File: config.mk
export PLATFORM = asap7
export DESIGN_NAME = im_loader
export DESIGN_NICKNAME = d
export VERILOG_FILES = /design/src/rtl/mipu_pkg.sv /design/src/rtl/im_byte_packer.sv /design/src/rtl/im_loader.sv
export SDC_FILE = /design/constraint.sdc
export NUM_CORES = 1
export LEC_CHECK = 0
export BUFFER_PORTS_ARGS = -buffer_cell BUFx3_ASAP7_75t_R
export CAP_MARGIN = 20
export CORE_ASPECT_RATIO = 1.75
export CORE_MARGIN = 1
export CORE_UTILIZATION = 40
export CORNER = WC
export DETAILED_ROUTE_END_ITERATION = 8
export HOLD_SLACK_MARGIN = 2.0
export PLACE_DENSITY = 0.66
export SLEW_MARGIN = 20
export SYNTH_ARGS = -nofsm -noshare
export SYNTH_HDL_FRONTEND = slang
export SYNTH_SLANG_ARGS = --single-unit
File: constraint.sdc
# times in ps, capacitances in fF
create_clock -name clock -period 660 [get_ports clock]
set_input_delay 66 -clock clock [delete_from_list [all_inputs] [get_ports clock]]
set_output_delay 66 -clock clock [all_outputs]
set_load 1 [all_outputs]
File: src/rtl/mipu_pkg.sv
// Shared definitions for the instruction-memory loader, IM and PCPU: IM geometry and loader FSM encodings.
package mipu_pkg;

  localparam int IM_ADDR_W          = 8;
  localparam int IM_DATA_W          = 16;
  localparam int LDR_BYTES_PER_WORD = 2;

  typedef enum logic [2:0] {
    LDR_IDLE = 3'd0,
    LDR_HDR  = 3'd1,
    LDR_HI   = 3'd2,
    LDR_LO   = 3'd3,
    LDR_WR   = 3'd4,
    LDR_CK   = 3'd5,
    LDR_DONE = 3'd6
  } ldr_state_e;

endpackage

File: src/rtl/im_byte_packer.sv
// Assembles big-endian byte pairs into IM words; with IM_LOADER_CKSUM_EN it also keeps a running XOR of payload bytes.
module im_byte_packer
  import mipu_pkg::*;
#(
  parameter int DATA_W = IM_DATA_W
) (
  input  logic              clock,
  input  logic              reset,
  input  logic              clr_i,
  input  logic              hi_en_i,
  input  logic              lo_en_i,
  input  logic [7:0]        byte_i,
  output logic [DATA_W-1:0] word_o
`ifdef IM_LOADER_CKSUM_EN
  ,
  output logic [7:0]        cksum_o
`endif
);

  localparam int BYTE_W = DATA_W / LDR_BYTES_PER_WORD;

  logic [BYTE_W-1:0] hi_q;
  logic [DATA_W-1:0] word_q;

  // The word register only changes when a low byte lands, so the IM data bus holds between writes.
  always_ff @(posedge clock or negedge reset) begin
    if (!reset) begin
      hi_q   <= '0;
      word_q <= '0;
    end else begin
      if (clr_i) begin
        hi_q <= '0;
      end else if (hi_en_i) begin
        hi_q <= byte_i[BYTE_W-1:0];
      end
      if (lo_en_i) begin
        word_q <= {hi_q, byte_i[BYTE_W-1:0]};
      end
    end
  end

  assign word_o = word_q;

`ifdef IM_LOADER_CKSUM_EN
  logic [7:0] xor_q;

  always_ff @(posedge clock or negedge reset) begin
    if (!reset) begin
      xor_q <= 8'h00;
    end else if (clr_i) begin
      xor_q <= 8'h00;
    end else if (hi_en_i || lo_en_i) begin
      xor_q <= xor_q ^ byte_i;
    end
  end

  assign cksum_o = xor_q;
`endif

endmodule

File: src/rtl/im_loader.sv
// Loads IM from a header+big-endian-word byte stream while holding the CPU in reset.
// Optional trailing XOR checksum byte when IM_LOADER_CKSUM_EN is defined.
// Byte handshake: a byte transfers on a rising edge where rx_valid & rx_ready are both 1;
// rx_ready is registered and high only in HDR, HI, LO and CK; rx_valid may stall indefinitely.
module im_loader
  import mipu_pkg::*;
#(
  parameter int ADDR_W = IM_ADDR_W,
  parameter int DATA_W = IM_DATA_W
) (
  input  logic              clock,
  input  logic              reset,
  input  logic              load_start,
  input  logic [7:0]        rx_data,
  input  logic              rx_valid,
  output logic              rx_ready,
  output logic [ADDR_W-1:0] im_addr,
  output logic [DATA_W-1:0] im_din,
  output logic              im_we,
  output logic              cpu_hold,
  output logic              busy,
  output logic              done,
  output logic              error,
  output ldr_state_e        dbg_state
);

  ldr_state_e        state_q;
  logic              rx_ready_q;
  logic              im_we_q;
  logic [ADDR_W-1:0] im_addr_q;
  logic              cpu_hold_q;
  logic              busy_q;
  logic              done_q;
  logic [ADDR_W:0]   words_q;
  logic [ADDR_W:0]   wcnt_q;
  logic [ADDR_W:0]   wcnt_d;
  logic              accept;
  logic              start;
  logic              last_word;

  assign accept    = rx_valid & rx_ready_q;
  assign start     = load_start & ((state_q == LDR_IDLE) | (state_q == LDR_DONE));
  assign wcnt_d    = wcnt_q + {{ADDR_W{1'b0}}, 1'b1};
  assign last_word = (wcnt_d == words_q);

`ifdef IM_LOADER_CKSUM_EN
  logic       error_q;
  logic [7:0] cksum;
`endif

  im_byte_packer #(.DATA_W(DATA_W)) u_packer (
    .clock   (clock),
    .reset   (reset),
    .clr_i   (start),
    .hi_en_i (accept && (state_q == LDR_HI)),
    .lo_en_i (accept && (state_q == LDR_LO)),
    .byte_i  (rx_data),
    .word_o  (im_din)
`ifdef IM_LOADER_CKSUM_EN
    ,
    .cksum_o (cksum)
`endif
  );

  always_ff @(posedge clock or negedge reset) begin
    if (!reset) begin
      state_q    <= LDR_IDLE;
      rx_ready_q <= 1'b0;
      im_we_q    <= 1'b0;
      im_addr_q  <= '0;
      cpu_hold_q <= 1'b0;
      busy_q     <= 1'b0;
      done_q     <= 1'b0;
      words_q    <= '0;
      wcnt_q     <= '0;
`ifdef IM_LOADER_CKSUM_EN
      error_q    <= 1'b0;
`endif
    end else begin
      case (state_q)
        LDR_IDLE, LDR_DONE: begin
          if (load_start) begin
            state_q    <= LDR_HDR;
            rx_ready_q <= 1'b1;
            cpu_hold_q <= 1'b1;
            busy_q     <= 1'b1;
            done_q     <= 1'b0;
            wcnt_q     <= '0;
`ifdef IM_LOADER_CKSUM_EN
            error_q    <= 1'b0;
`endif
          end
        end
        LDR_HDR: begin
          // A zero header means a full memory image.
          if (accept) begin
            words_q <= (rx_data == 8'd0) ? (ADDR_W+1)'(1 << ADDR_W) : (ADDR_W+1)'(rx_data);
            state_q <= LDR_HI;
          end
        end
        LDR_HI: begin
          if (accept) state_q <= LDR_LO;
        end
        LDR_LO: begin
          if (accept) begin
            state_q    <= LDR_WR;
            rx_ready_q <= 1'b0;
            im_we_q    <= 1'b1;
            im_addr_q  <= wcnt_q[ADDR_W-1:0];
          end
        end
        LDR_WR: begin
          im_we_q <= 1'b0;
          wcnt_q  <= wcnt_d;
          if (last_word) begin
`ifdef IM_LOADER_CKSUM_EN
            state_q    <= LDR_CK;
            rx_ready_q <= 1'b1;
`else
            state_q    <= LDR_DONE;
            cpu_hold_q <= 1'b0;
            busy_q     <= 1'b0;
            done_q     <= 1'b1;
`endif
          end else begin
            state_q    <= LDR_HI;
            rx_ready_q <= 1'b1;
          end
        end
`ifdef IM_LOADER_CKSUM_EN
        LDR_CK: begin
          if (accept) begin
            state_q    <= LDR_DONE;
            rx_ready_q <= 1'b0;
            cpu_hold_q <= 1'b0;
            busy_q     <= 1'b0;
            done_q     <= 1'b1;
            error_q    <= (rx_data != cksum);
          end
        end
`endif
        default: state_q <= LDR_IDLE;
      endcase
    end
  end

  assign rx_ready  = rx_ready_q;
  assign im_we     = im_we_q;
  assign im_addr   = im_addr_q;
  assign cpu_hold  = cpu_hold_q;
  assign busy      = busy_q;
  assign done      = done_q;
  assign dbg_state = state_q;
`ifdef IM_LOADER_CKSUM_EN
  assign error     = error_q;
`else
  assign error     = 1'b0;
`endif

endmodule

File: asap7_excerpts/config.mk
# Excerpt of asap7/config.mk
# A value set with ?= is a default, which the design's own settings replace.
export DONT_USE_CELLS          = *x1p*_ASAP7* *xp*_ASAP7*
export DONT_USE_CELLS          += SDF* ICG*
export PLACE_DENSITY ?= 0.60
export MIN_ROUTING_LAYER       ?= M2
export MIN_CLK_ROUTING_LAYER   ?= M4
export MAX_ROUTING_LAYER       ?= M7
File: asap7_excerpts/tech.lef
# Excerpt of asap7/lef/asap7_tech_1x_201209.lef
LAYER M2
  TYPE ROUTING ;
  DIRECTION HORIZONTAL ;
  WIDTH 0.018 ;
  PITCH 0.045 0.036 ;
END M2
LAYER M3
  TYPE ROUTING ;
  DIRECTION VERTICAL ;
  PITCH 0.036 ;
  WIDTH 0.018 ;
END M3
LAYER M4
  TYPE ROUTING ;
  DIRECTION HORIZONTAL ;
  PITCH 0.048 ;
  WIDTH 0.024 ;
END M4
LAYER M5
  TYPE ROUTING ;
  DIRECTION VERTICAL ;
  PITCH 0.048 ;
  WIDTH 0.024 ;
END M5
LAYER M6
  TYPE ROUTING ;
  DIRECTION HORIZONTAL ;
  PITCH 0.064 ;
  WIDTH 0.032 ;
END M6
LAYER M7
  TYPE ROUTING ;
  DIRECTION VERTICAL ;
  PITCH 0.064 ;
  WIDTH 0.032 ;
  TYPE ROUTING ;
  DIRECTION VERTICAL ;
END M7
# Excerpt of asap7/lef/asap7sc7p5t_28_R_1x_220121a.lef
SITE asap7sc7p5t
  CLASS CORE ;
  SIZE 0.054 BY 0.270 ;
END asap7sc7p5t
File: asap7_excerpts/setRC.tcl
# Excerpt of asap7/setRC.tcl
# Resistance in kohm and capacitance in fF, per um of wire. Final timing uses extracted values instead.
set_layer_rc -layer M2 -resistance 4.62311E-02 -capacitance 1.84542E-01
set_layer_rc -layer M3 -resistance 3.63251E-02 -capacitance 1.53955E-01
set_layer_rc -layer M4 -resistance 2.03083E-02 -capacitance 1.89434E-01
set_layer_rc -layer M5 -resistance 1.93005E-02 -capacitance 1.71593E-01
set_layer_rc -layer M6 -resistance 1.18619E-02 -capacitance 1.76146E-01
set_layer_rc -layer M7 -resistance 1.25311E-02 -capacitance 1.47030E-01
set_wire_rc -signal -resistance 3.23151E-02 -capacitance 1.73323E-01
set_wire_rc -clock -resistance 5.13971E-02 -capacitance 1.44549E-01
File: asap7_excerpts/cells.lib
/* An excerpt, not the whole library; the values are those that the flow read. It holds, for a
   selection of cell families, the type with the most total area after synthesis (run 1). Some cells
   of the worst setup path after synthesis (run 1) are included. Delay tables are given for some
   arcs of that path, cut to the rows and columns near its slews and loads. Where several tables fit
   an arc's edges, the slowest sets its delay; tables that set no delay on this path are left out.
   Further tables are examples, with their first few index points only. Units and nominal
   conditions, the same in each file, are given once. Other cells, attributes and tables are
   omitted. */
/* asap7/lib/NLDM/asap7sc7p5t_INVBUF_RVT_SS_nldm_220122.lib.gz */
library (asap7sc7p5t_INVBUF_RVT_SS_nldm_211120) {
  delay_model : table_lookup;
  capacitive_load_unit (1,ff);
  leakage_power_unit : "1pW";
  time_unit : "1ps";
  voltage_unit : "1V";
  nom_temperature : 100;
  nom_voltage : 0.63;
  operating_conditions (PVT_0P63V_100C) {
    process : 1;
    temperature : 100;
    voltage : 0.63;
  }
  cell (BUFx2_ASAP7_75t_R) {
    area : 0.0729;
    leakage_power () {
      value : 1885.9;
    }
    pin (Y) {
      direction : output;
      function : "A";
    }
    pin (A) {
      direction : input;
      capacitance : 0.5065;
    }
  }
}
/* asap7/lib/NLDM/asap7sc7p5t_OA_RVT_SS_nldm_211120.lib.gz */
library (asap7sc7p5t_OA_RVT_SS_nldm_211120) {
  cell (OA21x2_ASAP7_75t_R) {
    area : 0.10206;
    leakage_power () {
      value : 2495.68;
    }
    pin (Y) {
      direction : output;
      function : "(A1 * B) + (A2 * B)";
    }
    pin (A1) {
      direction : input;
      capacitance : 0.513005;
    }
    pin (A2) {
      direction : input;
      capacitance : 0.542924;
    }
    pin (B) {
      direction : input;
      capacitance : 0.531608;
    }
  }
}
/* asap7/lib/NLDM/asap7sc7p5t_SEQ_RVT_SS_nldm_220123.lib */
library (asap7sc7p5t_SEQ_RVT_SS_nldm_220123) {
  lu_table_template (delay_template_7x7) {
    variable_1 : input_net_transition;
    variable_2 : total_output_net_capacitance;
  }
  power_lut_template (passive_power_template_7x1) {
    variable_1 : input_transition_time;
  }
  cell (DFFASRHQNx1_ASAP7_75t_R) {
    area : 0.37908;
    leakage_power () {
      value : 4004.39;
    }
    pin (QN) {
      direction : output;
      function : "IQN";
      timing () {
        related_pin : "CLK";
        timing_sense : non_unate;
        timing_type : rising_edge;
        cell_fall (delay_template_7x7) {
          index_1 ("5, 10");
          index_2 ("2.88, 5.76");
          values ( \
            "103.894, 124.444", \
            "105.75, 126.286" \
          );
        }
      }
    }
    pin (CLK) {
      direction : input;
      capacitance : 0.433982;
      internal_power () {
        when : "(!D * !RESETN * !SETN * !QN)";
        rise_power (passive_power_template_7x1) {
          index_1 ("5, 10");
          values ( \
            "0.212268, 0.210696" \
          );
        }
      }
    }
    pin (D) {
      direction : input;
      capacitance : 0.527811;
    }
    pin (RESETN) {
      direction : input;
      capacitance : 0.704025;
    }
    pin (SETN) {
      direction : input;
      capacitance : 1.02641;
    }
    ff (IQN,IQNN) {
      clear : "!SETN";
      clocked_on : "CLK";
      next_state : "!D";
      preset : "!RESETN";
    }
  }
}
/* asap7/lib/NLDM/asap7sc7p5t_SIMPLE_RVT_SS_nldm_211120.lib.gz */
library (asap7sc7p5t_SIMPLE_RVT_SS_nldm_211120) {
  lu_table_template (delay_template_7x7_x1) {
    variable_1 : input_net_transition;
    variable_2 : total_output_net_capacitance;
  }
  cell (NAND2x1_ASAP7_75t_R) {
    area : 0.08748;
    leakage_power () {
      value : 1019.9;
    }
    pin (Y) {
      direction : output;
      function : "(!A) + (!B)";
    }
    pin (A) {
      direction : input;
      capacitance : 0.924899;
    }
    pin (B) {
      direction : input;
      capacitance : 0.924444;
    }
  }
  cell (NAND3x1_ASAP7_75t_R) {
    area : 0.16038;
    pin (Y) {
      direction : output;
      function : "(!A) + (!B) + (!C)";
      timing () {
        related_pin : "B";
        timing_sense : negative_unate;
        timing_type : combinational;
        cell_rise (delay_template_7x7_x1) {
          index_1 ("20, 40, 80");
          index_2 ("0.72, 1.44");
          values ( \
            "22.8095, 27.6863", \
            "29.8894, 35.0387", \
            "40.4237, 47.2895" \
          );
        }
      }
    }
    pin (A) {
      direction : input;
      capacitance : 1.2053;
    }
    pin (B) {
      direction : input;
      capacitance : 1.17111;
    }
    pin (C) {
      direction : input;
      capacitance : 1.11928;
    }
  }
  cell (OR4x1_ASAP7_75t_R) {
    area : 0.10206;
    pin (Y) {
      direction : output;
      function : "(A) + (B) + (C) + (D)";
      timing () {
        related_pin : "D";
        timing_sense : positive_unate;
        timing_type : combinational;
        cell_fall (delay_template_7x7_x1) {
          index_1 ("40, 80, 160");
          index_2 ("1.44, 2.88, 5.76");
          values ( \
            "69.2171, 79.3043, 96.0238", \
            "74.7798, 84.9038, 101.72", \
            "81.9544, 92.5313, 109.861" \
          );
        }
      }
    }
    pin (A) {
      direction : input;
      capacitance : 0.553988;
    }
    pin (B) {
      direction : input;
      capacitance : 0.50988;
    }
    pin (C) {
      direction : input;
      capacitance : 0.505853;
    }
    pin (D) {
      direction : input;
      capacitance : 0.524946;
    }
  }
  cell (OR5x2_ASAP7_75t_R) {
    area : 0.13122;
    pin (Y) {
      direction : output;
      function : "(A) + (B) + (C) + (D) + (E)";
      timing () {
        related_pin : "A";
        timing_sense : positive_unate;
        timing_type : combinational;
        cell_fall (delay_template_7x7_x1) {
          index_1 ("20, 40");
          index_2 ("1.44, 2.88");
          values ( \
            "77.0327, 85.1928", \
            "81.0107, 89.154" \
          );
        }
      }
    }
    pin (A) {
      direction : input;
      capacitance : 0.482378;
    }
    pin (B) {
      direction : input;
      capacitance : 0.432073;
    }
    pin (C) {
      direction : input;
      capacitance : 0.430421;
    }
    pin (D) {
      direction : input;
      capacitance : 0.432765;
    }
    pin (E) {
      direction : input;
      capacitance : 0.470521;
    }
  }
  cell (XNOR2x1_ASAP7_75t_R) {
    area : 0.17496;
    pin (Y) {
      direction : output;
      function : "(A * B) + (!A * !B)";
      timing () {
        related_pin : "A";
        timing_sense : positive_unate;
        timing_type : combinational;
        when : "B";
        cell_fall (delay_template_7x7_x1) {
          index_1 ("10, 20, 40");
          index_2 ("0.72, 1.44, 2.88");
          values ( \
            "27.7588, 31.1282, 37.442", \
            "31.0447, 34.4764, 41.0047", \
            "37.152, 40.7134, 47.2658" \
          );
        }
      }
    }
    pin (A) {
      direction : input;
      capacitance : 1.3931;
    }
    pin (B) {
      direction : input;
      capacitance : 1.40192;
    }
  }
}
# The excerpt's cells in the synthesized netlist (run 1)
# cell count area_um2
set synth_cells_by_type {}
lappend synth_cells_by_type {DFFASRHQNx1 57 21.608}
lappend synth_cells_by_type {NAND2x1 40 3.499}
lappend synth_cells_by_type {OA21x2 28 2.858}
lappend synth_cells_by_type {BUFx2 27 1.968}
lappend synth_cells_by_type {XNOR2x1 3 0.525}
lappend synth_cells_by_type {NAND3x1 3 0.481}
lappend synth_cells_by_type {OR5x2 3 0.394}
lappend synth_cells_by_type {OR4x1 2 0.204}
lappend synth_cells_by_type {{other types (22)} 129 11.227}
lappend synth_cells_by_type {{all cells} 292 42.763}

# Slew, load and delay along the worst setup path after synthesis (run 1)
# OpenSTA, ideal clock, no wires.
dict set report synth_path_start {
  path_kind {flip-flop to flip-flop}
  launch_clock_arrival_ps 0.0
}
# cell arc edges input_slew_ps fanout load_fF arc_delay_ps out_arrival_ps
set synth_path_arcs {}
lappend synth_path_arcs {DFFASRHQNx1 {CLK -> QN} {rise -> fall} 0.0 6 4.45 113.2 113.2}
lappend synth_path_arcs {OR5x2 {C -> Y} {fall -> fall} 74.8 6 3.95 108.1 221.3}
lappend synth_path_arcs {OR4x1 {D -> Y} {fall -> fall} 47.2 2 2.17 75.3 296.6}
lappend synth_path_arcs {XNOR2x1 {A -> Y} {fall -> fall} 38.1 2 0.95 37.7 334.4}
lappend synth_path_arcs {OR5x2 {A -> Y} {fall -> fall} 20.3 1 1.13 75.3 409.7}
lappend synth_path_arcs {NAND3x1 {B -> Y} {fall -> rise} 30.7 1 0.53 25.3 434.9}
dict set report synth_path_end {
  arrival_ps 434.9
  required_ps 621.7
  slack_ps 186.8
}

==> results of run 1 <==
## kinds of logic after synthesis
group,Yosys count
AO/OA/AOI/OAI,71
XOR/XNOR,14
buffers and inverters,67
flip-flops,57
other,2
AND/OR/NAND/NOR,81
## cell usage after synthesis (all sizes together)
cell | instances | area [um^2]
AND2 | 12 | 1.050
AND3 | 4 | 0.3499
AO21 | 21 | 1.852
AO22 | 1 | 0.1458
AO221 | 1 | 0.1458
AO32 | 2 | 0.2333
BUF | 29 | 2.231
DFFASRHQN | 57 | 21.61
INV | 38 | 1.662
NAND2 | 40 | 3.499
NAND3 | 3 | 0.4811
NOR2 | 2 | 0.1750
OA21 | 28 | 2.858
OA211 | 10 | 1.166
OAI21 | 8 | 0.9331
OR2 | 2 | 0.2041
OR3 | 11 | 0.9623
OR4 | 3 | 0.3208
OR5 | 4 | 0.5103
TIEHI | 1 | 0.04374
TIELO | 1 | 0.04374
XNOR2 | 7 | 1.166
XOR2 | 7 | 1.123
## power by group through the flow
stage	clock, mW	combinational, mW	sequential (mW)
global placement	0	0.157	0.145
detailed placement	0	0.158	0.146
floorplan	0	0.133	0.140
finish	0.0634	0.158	0.144
global route	0.0676	0.167	0.146
CTS	0.0643	0.159	0.144
## cell type report
| class | count | area (um^2) |
|---|---|---|
| fill | 565 | 53.23 |
| sequential | 57 | 21.61 |
| multi-input combinational | 166 | 17.18 |
| timing repair buffer | 47 | 4.097 |
| tap | 100 | 2.916 |
| tie | 58 | 2.537 |
| clock buffer | 14 | 1.677 |
| inverter | 38 | 1.662 |
| clock inverter | 1 | 0.07290 |
## sequential cells by signal, indices dropped and copies added (netlist names)
register / flops
words_q: 9
u_packer.hi_q: 8
done: 1
wcnt_q: 9
rx_ready: 1
dbg_state: 3
u_packer.word_o: 16
busy: 1
im_addr: 8
im_we: 1
## worst max path at each step
| stage | startpoint | endpoint | slack [ps] |
|---|---|---|---|
| global placement | dbg_state[0] | im_addr[5] | 123 |
| CTS | dbg_state[0] | im_addr[4] | 107 |
| detailed placement | dbg_state[0] | im_addr[5] | 112 |
| floorplan | wcnt_q[2] | dbg_state[2] | 187 |
| global route | dbg_state[0] | im_addr[4] | 84 |
| finish | dbg_state[0] | im_addr[4] | 103 |
## layer usage
| metal | GRT usage | vias up | wire, um |
|---|---|---|---|
| M7 | 0 | - | 0 |
| M6 | 0 | 0 | 0 |
| M3 | 0.1352 | 123 | 396 |
| M4 | 0.02352 | 29 | 51 |
| M1 | - | 1040 | - |
| M5 | 0.02867 | 0 | 29 |
| M2 | 0.1279 | 1479 | 264 |
## worst register-to-register path, delay by kind of cell, from the launching register on
kind | cells | stage delay, ps
AND/OR/NAND/NOR | 2 | 194
buffers and inverters | 2 | 165
flip-flops | 1 | 121
AO/OA/AOI/OAI | 1 | 47
## stage by stage
| step | util | cells | worst slack, ps |
|---|---|---|---|
| 3_5_place_dp | 0.4756 | 465 | 112.0 |
| 4_1_cts | 0.4929 | 481 | 106.6 |
| 3_3_place_gp | 0.4756 | 465 | 123.2 |
| 2_1_floorplan | - | 348 | 186.8 |
| 5_1_grt | 0.4929 | 481 | 83.54 |
| 6_report | 0.4929 | 481 | 102.8 |
==> flow_summary.ini, run 1 <==
[global_route]
grt_usage = 0.06455
gr-total-overflow = 0
grt_max_degree = 38
grt_pass1_wl_um = 1247
grt_pass1_vias = 2614

[cts]
cts_tree = built
clock_latency_ps = 87
cts_buffer_depth = 2
cts_root_buffer = BUFx4
post_cts_resize_count = 0
cts_setup_buffers = 0
cts_buffers = 9
h-tree-depth = 3
cts_sinks = 57
clk_pin_slew_ps = 29
holdBufCountCts = 1

[hold_path]
hold_end = words_q[3]
hold_depth = 2
min_from = rx_data[3]
hp-class = input port to flip-flop

[finish]
stdcell_area_um2 = 51.74
diodes = 0
mostFrequentLayoutCells = 57 x DFFASRHQNx1, 57 x TIEHIx1, 43 x BUFx3, 40 x NAND2x1, 38 x INVx1
nets = 389
drive_gt1_frac = 0.3438
areaGrowthSynthToFinish_pct = 21.00

[timing]
finalHoldViolations = 0
maxSlewViolCount = 0
finalCriticalPeriod_ps = 557.2
whs_ps = 14.49
clock_skew_ps = 5.329
setup_viol = 0
rsz0062_at_grt = no
tns_ps = 0
clock.fmax_mhz = 1795
worst_pin_slew_ps = 236.0
slew_headroom = 0.2626
finalCritPeriodShare = 0.8442

[routing]
drt_first_pass_iters = 3
finalWirelength_um = 741
ant_nets = 0
first_iter_violations = 22
via_per_inst = 5.553
drc = 0
wl_per_cell_um = 1.541
vias = 2671

[pwr]
pwr-share-seq = 0.394
p_int_mw = 0.2491
comb_power_share = 0.432
p_sw_mw = 0.1151
finalPower_mw = 0.3647
swShare = 0.3157
ir_drop_mv = 1.284
power_leakage_nw = 483.7
pwr-share-clk = 0.174
p_per_area_mw_per_mm2 = 7049

[run_status]
status = complete, no violations

[worst_setup_path]
cp_common_cell = AND3x1
cp.depth = 5
cp-start-kind = flip-flop
crit_path_max_incr_delay_ps = 134
critPathArrivalTime_ps = 614
path_delay_family = simple AND/OR/NAND/NOR gates
crit_slowest_cell = AND3x1
rr_worst_depth = 5
path_max_fanout = 23
path_buf_inv = 2
critPathCaptureType = flip-flop
rrSetupSlack_ps = 103
required_ps = 716
criticalPathCategory = flip-flop to flip-flop
rr_endpoint = im_addr[4]
worstPathCellList = INVx1 > AND3x1 > AND3x1 > BUFx5 > OA21x2
reg2reg_from = dbg_state[0]

[floorplanning]
core_um2 = 105.0
rows = 50
die_w_um = 9.816
initial_core_util = 0.4074
fp.dieArea_um2 = 153.9
io_pins = 45
die_h_um = 15.68

[job]
drv_cap = 0

[logic_synthesis]
netlist_instances = 292
synth_compound_gate_area_share = 0.1715
yosys.area_share.simple = 0.1766
synth_seq_cells = 57
synthAdderAreaFrac = 0
synth_area_um2 = 42.76
synth_comb_area_leader = simple AND/OR/NAND/NOR gates
ys_seq_area_frac = 0.5053
synth-xor-area-share = 0.05353
avgSynthCellArea_um2 = 0.1464
yosysUniqueCellTypes = 30
ys.warnings.count = 1

[place]
dpl.hpwl_um = 566.1
placement.io_buffers = 43
routabilityCongestion = 0.5062
placed_area_um2 = 49.92
No activity file was read; power rests on OpenSTA's default activity.
==> inputs of run 2 (changes only) <==
Clock period 660 ps to 528 ps, I/O delays scaled along.
==> flow_summary.ini, run 2 (same netlist as run 1, synthesis figures left out) <==
[run_status]
status = complete, no violations

[cts]
cts_buffers = 9
clk_pin_slew_ps = 30
cts_tree = built
cts_sinks = 57
cts_buffer_depth = 2
h-tree-depth = 3
clock_latency_ps = 89
cts_root_buffer = BUFx4

[routing]
finalWirelength_um = 763
wl_per_cell_um = 1.532
via_per_inst = 5.629
ant_nets = 0
vias = 2803
drt_first_pass_iters = 2
drc = 0
first_iter_violations = 32

[hold_path]
hp-class = input port to flip-flop
hold_depth = 3
hold_end = dbg_state[0]
min_from = rx_valid

[finish]
mostFrequentLayoutCells = 57 x DFFASRHQNx1, 57 x TIEHIx1, 44 x BUFx3, 40 x NAND2x1, 38 x INVx1
regArea_um2 = 21.61
largest_register_ffs = 16
drive_gt1_frac = 0.3719
multiInputGateArea_um2 = 17.18
areaGrowthSynthToFinish_pct = 23.83
nets = 405
diodes = 0
num-fill-cells = 565
layoutNonFillerInstCount = 498

[worst_setup_path]
rr_worst_depth = 5
crit_path_max_incr_delay_ps = 125
criticalPathCategory = flip-flop to flip-flop
crit_slowest_cell = DFFASRHQNx1
cp_common_cell = OR5x2
critPathCaptureType = flip-flop
critPathArrivalTime_ps = 545
rrSetupSlack_ps = 36
cp-start-kind = flip-flop
rr_endpoint = dbg_state[2]
path_max_fanout = 6
critPathLaunch = wcnt_q[0]
reg2reg_from = wcnt_q[0]
worstPathCellList = OR5x2 > OR4x1 > XNOR2x1 > OR5x2 > NAND3x1
required_ps = 581

[pwr]
ir_drop_mv = 1.815
power_leakage_nw = 502.0
p_per_area_mw_per_mm2 = 8701

[timing]
maxSlewViolCount = 0
finalCriticalPeriod_ps = 491.9
slew_headroom = 0.2613
finalCritPeriodShare = 0.9317
finalHoldViolations = 0
rsz0062_at_grt = no
clock.fmax_mhz = 2033
worst_pin_slew_ps = 236.4
tns_ps = 0
clock_skew_ps = 5.580
setup_viol = 0

[place]
dp.cells = 472
routabilityCongestion = 0.5078
placement.io_buffers = 43
dpl.hpwl_um = 567.6

[global_route]
grt_usage = 0.06557
gr-total-overflow = 0
grt_pass1_wl_um = 1267
grt_max_degree = 49
grt_pass1_vias = 2663

[floorplanning]
io_pins = 45
die_h_um = 15.68
fp.dieArea_um2 = 153.9
initial_core_util = 0.4074
die_w_um = 9.816
rows = 50
core_um2 = 105.0

[job]
drv_cap = 0
## run 2: stage by stage
| step | total power [mW] | hold WS [ps] | instance area [um^2] | utilization | setup slack (ps) |
|---|---|---|---|---|---|
| after floorplan | 0.3416 | 24.55 | 45.21 | - | 54.76 |
| after global placement | 0.3797 | 83.23 | 50.40 | 0.4801 | 50.69 |
| after detailed placement | 0.3816 | 85.71 | 50.40 | 0.4801 | 40.04 |
| after CTS | 0.4639 | 4.823 | 52.88 | 0.5038 | 36.18 |
| after global routing | 0.4804 | 7.018 | 52.95 | 0.5044 | 28.05 |
| final | 0.4607 | 9.025 | 52.95 | 0.5044 | 36.06 |
## run 2: where the power goes
group	switching (mW)	internal, mW	leakage, nW
registers	0.0245	0.153	135
logic	0.0868	0.114	336
clock network	0.0371	0.0447	31.5
## run 2: worst max-delay path, delay by kind of cell (launching register included)
kind	cells	cell delay, ps
xor gates and xnor gates	1	40
DFF	1	125
and+or+nand+nor	4	291
## run 2: how the worst max path moves through the flow
| stage | end | slack (ps) | cells past startpoint |
|---|---|---|---|
| 2_1_floorplan | dbg_state[2] | 55 | 5 |
| 3_3_place_gp | rx_ready | 51 | 5 |
| 3_5_place_dp | dbg_state[2] | 40 | 5 |
| 4_1_cts | dbg_state[2] | 36 | 5 |
| 5_1_grt | dbg_state[2] | 28 | 5 |
| 6_report | dbg_state[2] | 36 | 5 |
## run 2: final cells by class
cell class / instances / share of cell area
Clock buffer: 13 / 0.02974
Tap cell: 100 / 0.05507
Tie cell: 58 / 0.04791
Multi-Input combinational cell: 166 / 0.3243
Timing Repair Buffer: 63 / 0.09884
Clock inverter: 3 / 0.004681
Sequential cell: 57 / 0.4080
Inverter: 38 / 0.03139
## run 2: what timing repair did
item,in CTS,in global routing
endpoints found under the hold margin,13,1
hold buffers,9,1
resized for setup,0,0
setup buffers,0,0
## run 2: per-layer routing
| layer | GRT usage | routed length (um) | part of all wire | vias to the layer above |
|---|---|---|---|---|
| M7 | 0 | 0 | 0 | - |
| M6 | 0 | 0 | 0 | 0 |
| M5 | 0.02840 | 33 | 0.043 | 0 |
| M4 | 0.02588 | 51 | 0.067 | 34 |
| M3 | 0.1356 | 404 | 0.53 | 111 |
| M2 | 0.1308 | 273 | 0.36 | 1584 |
| M1 | - | - | - | 1074 |
==> inputs of run 3 (changes only) <==
Settings changed: CORE_UTILIZATION 40 to 58, PLACE_DENSITY 0.66 to 0.87.
==> flow_summary.ini, run 3 (same netlist as run 1, synthesis figures left out) <==
[worst_setup_path]
reg2reg_from = wcnt_q[0]
worstPathCellList = OR5x2 > OR4x1 > XNOR2x1 > OR5x2 > NAND3x1
rrSetupSlack_ps = 38
criticalPathCategory = flip-flop to flip-flop
crit_path_max_incr_delay_ps = 127
crit_slowest_cell = DFFASRHQNx1
path_max_fanout = 7
cp_common_cell = OR5x2
rr_endpoint = dbg_state[2]
critPathArrivalTime_ps = 542
cp-start-kind = flip-flop
critPathCaptureType = flip-flop
rr_worst_depth = 5
required_ps = 581

[timing]
clock.fmax_mhz = 2042
setup_viol = 0
clock_skew_ps = 5.756
finalHoldViolations = 0
maxSlewViolCount = 0
finalCriticalPeriod_ps = 489.8
tns_ps = 0
rsz0062_at_grt = no
worst_pin_slew_ps = 234.9
slew_headroom = 0.2659
finalCritPeriodShare = 0.9277

[cts]
cts_sinks = 57
cts_buffer_depth = 2
h-tree-depth = 3
cts_buffers = 9
cts_tree = built
cts_root_buffer = BUFx4
clock_latency_ps = 88
clk_pin_slew_ps = 30

[routing]
dr_wl_m3_um = 415
route.m4.wl_um = 64
m2Wirelength_um = 249
wl_per_cell_um = 1.582
ant_nets = 0
vias = 2782
drc = 0
first_iter_violations = 69
drt_first_pass_iters = 2
via_per_inst = 5.845
finalWirelength_um = 753

[pwr]
ir_drop_mv = 2.033
p_per_area_mw_per_mm2 = 8839
finalPower_mw = 0.4615
power_leakage_nw = 499.3

[run_status]
status = complete, no violations

[floorplanning]
die_w_um = 8.490
rows = 41
core_um2 = 71.14
io_pins = 45
die_h_um = 13.36
fp.dieArea_um2 = 113.4
initial_core_util = 0.6011

[finish]
regArea_um2 = 21.61
mostFrequentLayoutCells = 57 x DFFASRHQNx1, 57 x TIEHIx1, 43 x BUFx3, 40 x NAND2x1, 38 x INVx1
nets = 402
diodes = 0
num-fill-cells = 389
multiInputGateArea_um2 = 17.18
largest_register_ffs = 16
areaGrowthSynthToFinish_pct = 22.09
drive_gt1_frac = 0.3655

[global_route]
grt_usage = 0.08798
gr-total-overflow = 0
grt_pass1_vias = 2632
grt_pass1_wl_um = 1221
grt_max_degree = 58

[place]
routabilityCongestion = 0.5309
dpl.hpwl_um = 552.8
placement.io_buffers = 43

[hold_path]
hp-class = input port to async pin

[job]
drv_cap = 0
[run 3: layout make-up]
cell class	instances	area share
clock buffer	14	0.03295
timing repair buffer	60	0.09634
multi-input combinational	166	0.3290
tie	58	0.04859
tap	82	0.04580
clock inverter	1	0.001676
inverter	38	0.03183
sequential	57	0.4139
[run 3: layer usage]
metal  part of all wire  GRT usage
M2                 0.33     0.1791
M3                 0.55     0.1888
M4                0.085    0.03351
M5                0.032    0.02924
M6                    0          0
M7                    0          0
[run 3: metrics by stage]
| stage | hold slack (ps) | setup WS (ps) | cells | instance area [um^2] | utilization |
|---|---|---|---|---|---|
| finish | 2.077 | 38.19 | 476 | 52.21 | 0.7340 |
| global route | 4.954 | 29.58 | 476 | 52.21 | 0.7340 |
| CTS | 2.773 | 38.26 | 474 | 52.05 | 0.7317 |
| detailed placement | 82.46 | 40.97 | 453 | 49.81 | 0.7001 |
| global placement | 83.52 | 50.39 | 453 | 49.81 | 0.7001 |
| floorplan | 24.55 | 54.76 | 348 | 45.21 | - |
[run 3: how the worst max path moves through the flow]
stage                    from  slack, ps  depth (start not counted)           end
floorplan           wcnt_q[2]         55                          5  dbg_state[2]
global placement    wcnt_q[0]         50                          5  dbg_state[2]
detailed placement  wcnt_q[0]         41                          5  dbg_state[2]
CTS                 wcnt_q[0]         38                          5  dbg_state[2]
global route        wcnt_q[0]         30                          5  dbg_state[2]
finish              wcnt_q[0]         38                          5  dbg_state[2]
[run 3: report_power, final]
| group | switching (mW) | leakage [nW] | internal (mW) | total, mW |
|---|---|---|---|---|
| clock network | 0.0342 | 31.4 | 0.0471 | 0.0813 |
| logic | 0.0876 | 333 | 0.114 | 0.201 |
| registers | 0.0252 | 135 | 0.153 | 0.179 |
| total | 0.147 | 499 | 0.314 | 0.461 |
[run 3: repair_timing]
action                    in CTS  in global routing
setup buffers                  0                  0
hold endpoints to repair       6                  2
gates resized for setup        0                  0
hold buffers                   6                  2
[run 3: worst max-delay path: cells and delay by family (launching register included)]
family	cells	cell delay, ps
XOR/XNOR	1	40
AND/OR/NAND/NOR	4	287
flip-flops	1	127
